`src/rtl/spring_bank.sv`:
```
// spring_bank -- a bank of N_SPRINGS independent jump springs for a scrolling
// platformer.
//
// Each spring has a position, a valid bit and a small FSM:
// IDLE -> COMPRESS -> LAUNCH -> COOLDOWN -> IDLE.
// A spring compresses while the character stands exactly on top of it. It
// launches once it has been held for HOLD_TICKS frames, then stays inert for
// COOLDOWN_TICKS frames. All FSM and counter advances happen only on
// frame_tick. Placement writes (cfg_we) take effect on any clock edge.
//
// Ports
//   sys_clk             : system clock; all state changes on the rising edge
//   rst                 : asynchronous, active-high reset
//   frame_tick          : one-cycle game-update strobe
//   char_X, char_Y      : top-left corner of the character
//   scroll_left_border  : left edge of the visible window
//   scroll_right_border : right edge of the visible window
//   jump_btn            : player jump button (level); a press during
//                         compression requests a high jump
//   cfg_we/idx/X/Y/valid: write the placement of spring cfg_idx
//   jump                : one-cycle launch pulse (registered)
//   jump_high           : launch strength, valid with jump
//   active_idx          : index of the launching spring, valid with jump
//   spring_compressed   : per-spring flag, high in COMPRESS and LAUNCH
module spring_bank #(
  parameter int N_SPRINGS      = 4,
  parameter int COORD_W        = 9,
  parameter int SPRING_SIZE    = 16,
  parameter int CHAR_SIZE      = 16,
  parameter int HOLD_TICKS     = 4,
  parameter int COOLDOWN_TICKS = 8,
  localparam int IDX_W         = (N_SPRINGS > 1) ? $clog2(N_SPRINGS) : 1
) (
  input  logic                 sys_clk,
  input  logic                 rst,
  input  logic                 frame_tick,
  input  logic [COORD_W-1:0]   char_X,
  input  logic [COORD_W-1:0]   char_Y,
  input  logic [COORD_W-1:0]   scroll_left_border,
  input  logic [COORD_W-1:0]   scroll_right_border,
  input  logic                 jump_btn,
  input  logic                 cfg_we,
  input  logic [IDX_W-1:0]     cfg_idx,
  input  logic [COORD_W-1:0]   cfg_X,
  input  logic [COORD_W-1:0]   cfg_Y,
  input  logic                 cfg_valid,
  output logic                 jump,
  output logic                 jump_high,
  output logic [IDX_W-1:0]     active_idx,
  output logic [N_SPRINGS-1:0] spring_compressed
);

  // Durations of 0 are treated as 1 tick.
  localparam int HOLD_EFF = (HOLD_TICKS < 1) ? 1 : HOLD_TICKS;
  localparam int CD_EFF   = (COOLDOWN_TICKS < 1) ? 1 : COOLDOWN_TICKS;
  localparam int MAX_T    = (HOLD_EFF > CD_EFF) ? HOLD_EFF : CD_EFF;
  localparam int CNT_W    = $clog2(MAX_T + 1) + 1;

  localparam logic [CNT_W-1:0]   HOLD_LAST = CNT_W'(HOLD_EFF - 1);
  localparam logic [CNT_W-1:0]   CD_LAST   = CNT_W'(CD_EFF - 1);
  localparam logic [COORD_W:0]   SPR_EXT   = (COORD_W + 1)'(SPRING_SIZE);
  localparam logic [COORD_W:0]   CHR_EXT   = (COORD_W + 1)'(CHAR_SIZE);

  typedef enum logic [1:0] {
    IDLE     = 2'd0,
    COMPRESS = 2'd1,
    LAUNCH   = 2'd2,
    COOLDOWN = 2'd3
  } state_t;

  logic [N_SPRINGS-1:0] launch_vec;    // spring enters LAUNCH on this edge
  logic [N_SPRINGS-1:0] strength_vec;  // strength latch as it will be stored

  // Character extents are shared by every spring; one extra bit keeps the
  // sums from wrapping near the top of the coordinate range.
  logic [COORD_W:0] char_x_end;
  logic [COORD_W:0] char_y_end;

  assign char_x_end = {1'b0, char_X} + CHR_EXT;
  assign char_y_end = {1'b0, char_Y} + CHR_EXT;

  genvar gi;
  generate
    for (gi = 0; gi < N_SPRINGS; gi++) begin : g_spring
      logic [COORD_W-1:0] x_reg;
      logic [COORD_W-1:0] y_reg;
      logic               valid_reg;
      state_t             state_reg;
      state_t             state_next;
      logic [CNT_W-1:0]   cnt_reg;
      logic [CNT_W-1:0]   cnt_next;
      logic [CNT_W-1:0]   cnt_inc;
      logic               latch_reg;
      logic               latch_next;
      logic               compressed_reg;
      logic               cfg_hit;
      logic               enabled;
      logic               contact;
      logic               go;
      logic [COORD_W:0]   x_end;

      // Indices beyond N_SPRINGS match no generate instance and are dropped.
      assign cfg_hit = cfg_we && (cfg_idx == IDX_W'(gi));
      assign x_end   = {1'b0, x_reg} + SPR_EXT;

      // A spring is live only while some part of it is inside the window.
      assign enabled = valid_reg
                    && (x_reg <= scroll_right_border)
                    && (x_end >= {1'b0, scroll_left_border});

      // Standing exactly on top, horizontal overlap inclusive at both edges.
      assign contact = enabled
                    && (char_y_end == {1'b0, y_reg})
                    && (char_x_end >= {1'b0, x_reg})
                    && ({1'b0, char_X} <= x_end);

      assign cnt_inc = cnt_reg + CNT_W'(1);

      always_comb begin
        state_next = state_reg;
        cnt_next   = cnt_reg;
        latch_next = latch_reg;
        go         = 1'b0;
        if (cfg_hit) begin
          // Re-placing a spring aborts whatever it was doing, launch included.
          state_next = IDLE;
          cnt_next   = '0;
          latch_next = 1'b0;
        end else if (frame_tick) begin
          unique case (state_reg)
            IDLE: begin
              if (contact) begin
                state_next = COMPRESS;
                cnt_next   = '0;
                latch_next = jump_btn;
              end
            end
            COMPRESS: begin
              if (!contact) begin
                state_next = IDLE;
                cnt_next   = '0;
              end else begin
                latch_next = latch_reg | jump_btn;
                cnt_next   = cnt_inc;
                if (cnt_inc >= HOLD_LAST) begin
                  state_next = LAUNCH;
                  go         = 1'b1;
                end
              end
            end
            LAUNCH: begin
              state_next = COOLDOWN;
              cnt_next   = '0;
            end
            COOLDOWN: begin
              // Contact and window position are deliberately ignored here.
              cnt_next = cnt_inc;
              if (cnt_inc >= CD_LAST) begin
                state_next = IDLE;
                cnt_next   = '0;
              end
            end
          endcase
        end
      end

      always_ff @(posedge sys_clk or posedge rst) begin
        if (rst) begin
          x_reg          <= '0;
          y_reg          <= '0;
          valid_reg      <= 1'b0;
          state_reg      <= IDLE;
          cnt_reg        <= '0;
          latch_reg      <= 1'b0;
          compressed_reg <= 1'b0;
        end else begin
          if (cfg_hit) begin
            x_reg     <= cfg_X;
            y_reg     <= cfg_Y;
            valid_reg <= cfg_valid;
          end
          state_reg      <= state_next;
          cnt_reg        <= cnt_next;
          latch_reg      <= latch_next;
          compressed_reg <= (state_next == COMPRESS) || (state_next == LAUNCH);
        end
      end

      assign launch_vec[gi]        = go;
      assign strength_vec[gi]      = latch_next;
      assign spring_compressed[gi] = compressed_reg;
    end
  endgenerate

  // The lowest launching index wins the single shared jump pulse. Other
  // springs launching on the same edge still proceed to COOLDOWN.
  logic [IDX_W-1:0] win_idx;
  logic             win_high;
  logic             any_launch;

  always_comb begin
    win_idx  = '0;
    win_high = 1'b0;
    for (int i = N_SPRINGS - 1; i >= 0; i--) begin
      if (launch_vec[i]) begin
        win_idx  = IDX_W'(i);
        win_high = strength_vec[i];
      end
    end
  end

  assign any_launch = |launch_vec;

  // Launches only occur on frame_tick edges, so the pulse is one cycle wide.
  always_ff @(posedge sys_clk or posedge rst) begin
    if (rst) begin
      jump       <= 1'b0;
      jump_high  <= 1'b0;
      active_idx <= '0;
    end else begin
      jump       <= any_launch;
      jump_high  <= any_launch & win_high;
      active_idx <= any_launch ? win_idx : '0;
    end
  end

endmodule

```
`config.mk`:
```
export PLATFORM = ihp-sg13g2
export DESIGN_NAME = spring_bank
export DESIGN_NICKNAME = d
export VERILOG_FILES = /design/src/rtl/spring_bank.sv
export SDC_FILE = /design/constraint.sdc
export NUM_CORES = 1
export LEC_CHECK = 0
export ABC_AREA = 1
export BUFFER_PORTS_ARGS = -buffer_cell sg13g2_buf_4
export CAP_MARGIN = 20
export CORE_MARGIN = 24
export CORE_UTILIZATION = 30
export CTS_CLUSTER_DIAMETER = 120
export DETAILED_ROUTE_END_ITERATION = 6
export PLACE_DENSITY = 0.45
export SLEW_MARGIN = 20
export SYNTH_ARGS = -nofsm -noshare
export SYNTH_HDL_FRONTEND = slang
export SYNTH_SLANG_ARGS = --single-unit
```
`constraint.sdc`:
```
create_clock -name sys_clk -period 3.8 [get_ports sys_clk]
set_input_delay 0.76 -clock sys_clk [delete_from_list [all_inputs] [get_ports sys_clk]]
set_output_delay 0.76 -clock sys_clk [all_outputs]
set_load 0.01 [all_outputs]
```
==> metrics, run 1 <==
WHS 0.292 ns; Gate Count Post-Synth 1171; failing checks max-fanout violations; startpoint type of the worst setup path input pin; synth warn 1; I/O Buffers 69; Via density 5.94; critical path's top delay family simple AND/OR/NAND/NOR gates; Critical-path top delay cell nand4_1; P per Cell Area 258 mW/mm^2; Die Ht 271 um; Lkg Pwr 2060 nW; worst-margin pin slew 0.518 ns; fin. max-slew vios 0; Post-route DRC 0; Metal2 wire length 16.9 mm; Max-Cap Viols 0; post-CTS sizing 0; final wirelength 34.4 mm; first-pass GRT wire length 52.9 mm; Final min period 2.25 ns; CTS buffer count 49; GRT Residual Overflow 0; status finished with violations; ANT cells 0; root buf cell buf_8; DR iter-0 viols 412; H-tree depth 5; post-route setup TNS 0 ns; relative slew slack 79.3%; Power, Total 4.43 mW; syn_area_per_cell 12.8 um^2; Tap Count 0; area grow syn2layout 14.9%; pre-CTS WS 1.13 ns; final critical-path share of the clock period 59.1%; Metal3 wire length 16.9 mm; Final WS setup 1.55 ns; r2r setup slk 1.71 ns; CP max FO 7; Finished Core Util 35.1%; worst IR drop on VDD 3730 uV; share of layout cells above drive strength 1 15.4%; Die X 271 um; GRT Overall Usage 6.25%; crit-path max cell delay 0.31 ns; crit path kind input pin to register; HPWL after detailed placement 28.0 mm; skew final 0.00716 ns; drt first pass iters 4; Vias 7663; pins over their fanout limit 1; ANT nets after route 0; io pins 70; Synth Cell Area 0.0149 mm^2; clock sinks 116; Initial Util 30.6%; DIE AREA 0.0735 mm^2; antenna violations before repair 0; Yosys cell types 34; CP required 4.03 ns; Setup crit end kind register; Top Metal Used Metal4; Reg clk slew, reported paths 0.02 ns; Seq cells post-synth 116; Max clock buf depth 3; wire per inst 26.7 um; Post-CTS Repair Setup Buffers 0; worst-skew pair later-pin latency 0.37 ns; fin nets 1342; CTS tree done; RePlAce Congestion 0.492; DR WL Metal4 614 um; post-cts hold buffer count 0; vias in the first global route 7999; crit path buf inv count 1; CORE AREA 0.0488 mm^2; CP cell instances buf_4, nand2_2, xor2_1, xor2_1, nand4_1, or3_1, a21oi_2, nand2b_2, a21oi_2, nand4_1, nor2b_1, nor2b_1; pin count of the biggest net entering global routing 17; setup violators final 0; worst min-delay path class register to register; Seq/Total Area, Yosys 38.1%; fmax 445 MHz; unrepaired setup endpoints after global routing no; row count 58; Fin. Hold Viols 0; CP arrival 2.48 ns; Post-Syn Nets 1233; final-layout fill cell count 3283
## layer usage
metal | global-route usage [%] | vias up
Metal1 | - | 4103
Metal2 | 14.2 | 3454
Metal3 | 11.1 | 106
Metal4 | 0 | 0
Metal5 | 0 | -
## worst reg2reg max path, stage delays in order (launching register included)
cell and delay [ns]:
dfrbpq_1 0.31, nand2_1 0.19, nor3_2 0.18, xnor2_1 0.27, a22oi_1 0.10, a21oi_1 0.12
nand2_2 0.10, a21oi_2 0.14, nand4_1 0.31, nor2b_1 0.15, nor2b_1 0.08
## kinds of logic after synthesis
kind of cell    after synthesis  synth area share [%]
buf+inv                     224                  11.0
flops                       116                  38.1
xor+xnor                     56                  5.45
simple gates                525                  29.0
compound gates              250                  16.4
## final timing paths
kind,from,end,cells after the start
min reg2reg,g_spring[0].latch_reg,g_spring[0].latch_reg,2
min in group asynchronous,rst,g_spring[2].y_reg[7],2
max,char_Y[4],active_idx[0],12
max in group asynchronous,rst,g_spring[3].cnt_reg[1],5
max reg2reg,g_spring[1].x_reg[4],active_idx[0],10
min,g_spring[0].latch_reg,g_spring[0].latch_reg,2
## synthesized netlist by cell type, drive strengths merged
cell / number / area share [%]
nand4: 11 / 0.80
inv: 168 / 6.5
a21oi: 54 / 3.6
nor4: 4 / 0.44
xor2: 18 / 1.8
o21ai: 125 / 7.6
xnor2: 38 / 3.7
nand2b: 11 / 0.74
nor3: 25 / 1.9
a22oi: 68 / 4.9
a221oi: 3 / 0.29
nor2b: 12 / 0.80
nand3: 36 / 2.2
and2: 5 / 0.30
nand2: 313 / 16
nor2: 95 / 4.9
or3: 3 / 0.26
dfrbpq: 116 / 38
nand3b: 9 / 0.77
buf: 56 / 4.5
or2: 1 / 0.061
## power by group
part | internal, mW | switching (mW)
clock | 1.25 | 0.500
combinational | 0.273 | 0.423
sequential | 1.86 | 0.118
## stage by stage
stage | instance area [um^2] | cells
after floorplan | 14900 | 1171
after global placement | 15600 | 1229
after detailed placement | 15600 | 1229
after CTS | 17200 | 1290
after global routing | 17200 | 1290
final | 17200 | 1290
## placed cells by master, fill, tap and decap left out, types with 25 or more instances in the layout
cell      instances
buf_4            69
inv_1           161
buf_1            45
nand2_2          25
o21ai_1         125
dfrbpq_1        116
nand3_1          36
a22oi_1          68
buf_8            33
xnor2_1          38
nand2_1         288
a21oi_1          45
nor2_1           82
## area by class of cell
cell class | instances | area, um^2 | area share [%]
multi-input combinational | 831 | 7600 | 44.3
sequential | 116 | 5680 | 33.1
clock buffer | 49 | 1500 | 8.77
clock inverter | 12 | 65.3 | 0.381
inverter | 168 | 971 | 5.66
timing repair buffer | 114 | 1330 | 7.74
Note: power is estimated with default switching activity, not from simulation.
==> run 2: changes to the inputs <==
Settings changed: PLACE_DENSITY 0.45 to 0.46.
Clock period 3.8 ns to 2 ns, I/O delays scaled along.
==> run 2 against run 1 <==
Effect of this change: the run still ends with max-fanout violations unresolved; register-to-register slack worse by 1.5 ns; routed wire length up 2.8%; combinational power increased by 100%; critical path depth rose by 5; die area unchanged; flip-flop and latch count did not move; via count grew 3.6%; sequential power grew 89%; first-iteration DRC count down 13%; utilization increased by 1.4 points; largest cell class unchanged.
==> metrics, run 2 (synthesized netlist as in run 1, its figures left out) <==
Via density 5.78 (-2.7%); DR WL Metal4 572 um (-6.8%); Post-route DRC 0 (unchanged); fin. max-slew vios 0 (unchanged); DR iter-0 viols 358 (-13%); pins over their fanout limit 1 (unchanged); Metal2 wire length 17.6 mm (+4.3%); CP max FO 7 (unchanged); DIE AREA 0.0735 mm^2 (unchanged); Initial Util 30.6% (unchanged); vias in the first global route 8169 (+2.1%); Finished Core Util 36.6% (+1.4 points); Max-Cap Viols 0 (unchanged); Setup crit end kind register; Final WS setup 0.163 ns (-1.39 ns); P per Cell Area 475 mW/mm^2 (+84%); final critical-path share of the clock period 91.8%; CTS tree done; r2r setup slk 0.16 ns (-1.55 ns); CP arrival 2.07 ns (-0.41 ns); Die Ht 271 um (unchanged); fin nets 1426 (+6.3%); CP cell instances nand3_1, buf_4, xnor2_1, buf_1, inv_1, nor2_1, nor3_2, nand2_1, nand2_1, nor2_2, nor2b_2, nor2_2, o21ai_1, nand2_2, inv_2, nand2_1, o21ai_1; pin count of the biggest net entering global routing 17 (unchanged); Tap Count 0 (unchanged); Die X 271 um (unchanged); crit path kind register to register; Final min period 1.84 ns; R2R depth 17 (+7); clock sinks 116 (unchanged); cell mode on critical path nand2_1; RePlAce Congestion 0.496 (+0.81%); Switching Fraction 23.6% (+0.11 points); final wirelength 35.3 mm (+2.8%); Vias 7939 (+3.6%); RR Startpoint g_spring[3].x_reg[4]; first-pass GRT wire length 54.3 mm (+2.5%); setup violators final 0 (unchanged); NetSw 2.00 mW (+92%); worst min-delay path class input pin to register; final-layout fill cell count 3285 (+0.061%); worst-skew pair later-pin latency 0.37 ns (about the same); ANT cells 0 (unchanged); Lkg Pwr 2010 nW (-2.2%); sequential cell fraction of total power 44.1% (-0.5 points); most frequent cells in the layout nand2_1 (284), inv_1 (158), o21ai_1 (125); fmax 544 MHz; root buf cell buf_8; worst IR drop on VDD 14700 uV (+290%); CP required 2.23 ns (-1.80 ns); commonest non-fill, non-tap cell in the layout nand2_1; Max clock buf depth 3 (unchanged); register area 0.00569 mm^2 (about the same); Hold Crit Start cfg_Y[3]; GRT Residual Overflow 0 (unchanged); worst-margin pin slew 0.397 ns (-0.121 ns); CORE AREA 0.0488 mm^2 (unchanged); Top Metal Used Metal5; Reg clk slew, reported paths 0.02 ns (about the same); GRT Overall Usage 6.41% (+0.16 points); Critical-path top delay cell dfrbpq_1; startpoint type of the worst setup path register; share of layout cells above drive strength 1 16.4% (+1.0 points); Fin. Hold Viols 0 (unchanged); r2r endpoint g_spring[3].cnt_reg[3]; I/O Buffers 69 (unchanged); internal cell power 6.48 mW (+91%); hold worst-path end g_spring[3].y_reg[3]; pre-CTS WS -0.0820 ns (-1.21 ns); placed instance count 1308 (+6.4%); antenna violations before repair 0 (unchanged); relative slew slack 84.2% (+4.8 points); skew final 0.0148 ns (+0.00764 ns); Hold Path Stages 3 (+1); Metal3 wire length 17.1 mm (+1.5%); HPWL after detailed placement 28.7 mm (+2.3%); H-tree depth 5 (unchanged); crit-path max cell delay 0.28 ns (-0.03 ns); non-filler instance count after layout 1374 (+6.5%); Clock power frac 39.4% (-0.3 points); io pins 70 (unchanged); CTS buffer count 49 (unchanged); drt first pass iters 5 (+1); failing checks max-fanout violations; area grow syn2layout 19.6%; row count 58 (unchanged); combinational cell fraction of total power 16.6% (+0.9 points); footprint of the multi-input gates 0.00762 mm^2 (+0.29%); wire per inst 25.7 um (-3.5%); ANT nets after route 0 (unchanged); status finished with violations
run 2: power by group through the flow:
| stage | clock [mW] | combinational, mW | sequential (mW) |
|---|---|---|---|
| 3_5_place_dp | 0 | 1.40 | 3.76 |
| 6_report | 3.34 | 1.41 | 3.74 |
| 3_3_place_gp | 0 | 1.40 | 3.76 |
| 4_1_cts | 3.38 | 1.41 | 3.74 |
| 2_1_floorplan | 0 | 1.04 | 3.66 |
| 5_1_grt | 3.51 | 1.59 | 3.77 |
run 2: area by class of cell:
cell class	instances	area share [%]
Multi-Input combinational cell	831	42.7
Sequential cell	116	31.9
Inverter	168	5.47
Clock buffer	49	8.42
Clock inverter	12	0.366
Timing Repair Buffer	198	11.2
run 2: how the worst max path moves through the flow:
stage,startpoint,end,slack [ns],cells past startpoint
final,g_spring[3].x_reg[4],g_spring[3].cnt_reg[3],0.16,17
after global routing,g_spring[3].x_reg[4],g_spring[3].cnt_reg[3],-0.02,16
after CTS,g_spring[2].x_reg[4],jump_high,0.12,19
after detailed placement,char_Y[4],g_spring[0].cnt_reg[2],-0.08,14
after global placement,char_X[1],g_spring[2].cnt_reg[3],-0.10,19
after floorplan,char_Y[4],jump_high,0.24,14
run 2: timing repair:
item / CTS / global route
hold buffers: 0 / 0
resized for setup: 0 / 11
endpoints found under the setup margin: 0 / 22
setup buffers: 0 / 5
run 2: stage by stage:
| step | hold slack, ns | power [mW] | cell area (um^2) | setup TNS (ns) |
|---|---|---|---|---|
| 6_report | 0.194 | 8.49 | 17900 | 0 |
| 5_1_grt | 0.144 | 8.87 | 17900 | -0.0757 |
| 4_1_cts | 0.170 | 8.52 | 17800 | 0 |
| 3_5_place_dp | 0.282 | 5.15 | 16200 | -0.837 |
| 3_3_place_gp | 0.285 | 5.16 | 16200 | -0.514 |
| 2_1_floorplan | 0.266 | 4.70 | 14900 | 0 |
run 2: per-layer routing:
layer	global-route usage [%]	up-vias
Metal5	0	-
Metal4	0.0883	2
Metal3	11.2	110
Metal2	14.7	3563
Metal1	-	4264
run 2: critical path: cells and delay by family (launching register included):
family | cells | cell delay (ns)
xor+xnor | 1 | 0.13
compound gates | 2 | 0.17
flops | 1 | 0.28
buf+inv | 4 | 0.31
simple gates | 10 | 0.81
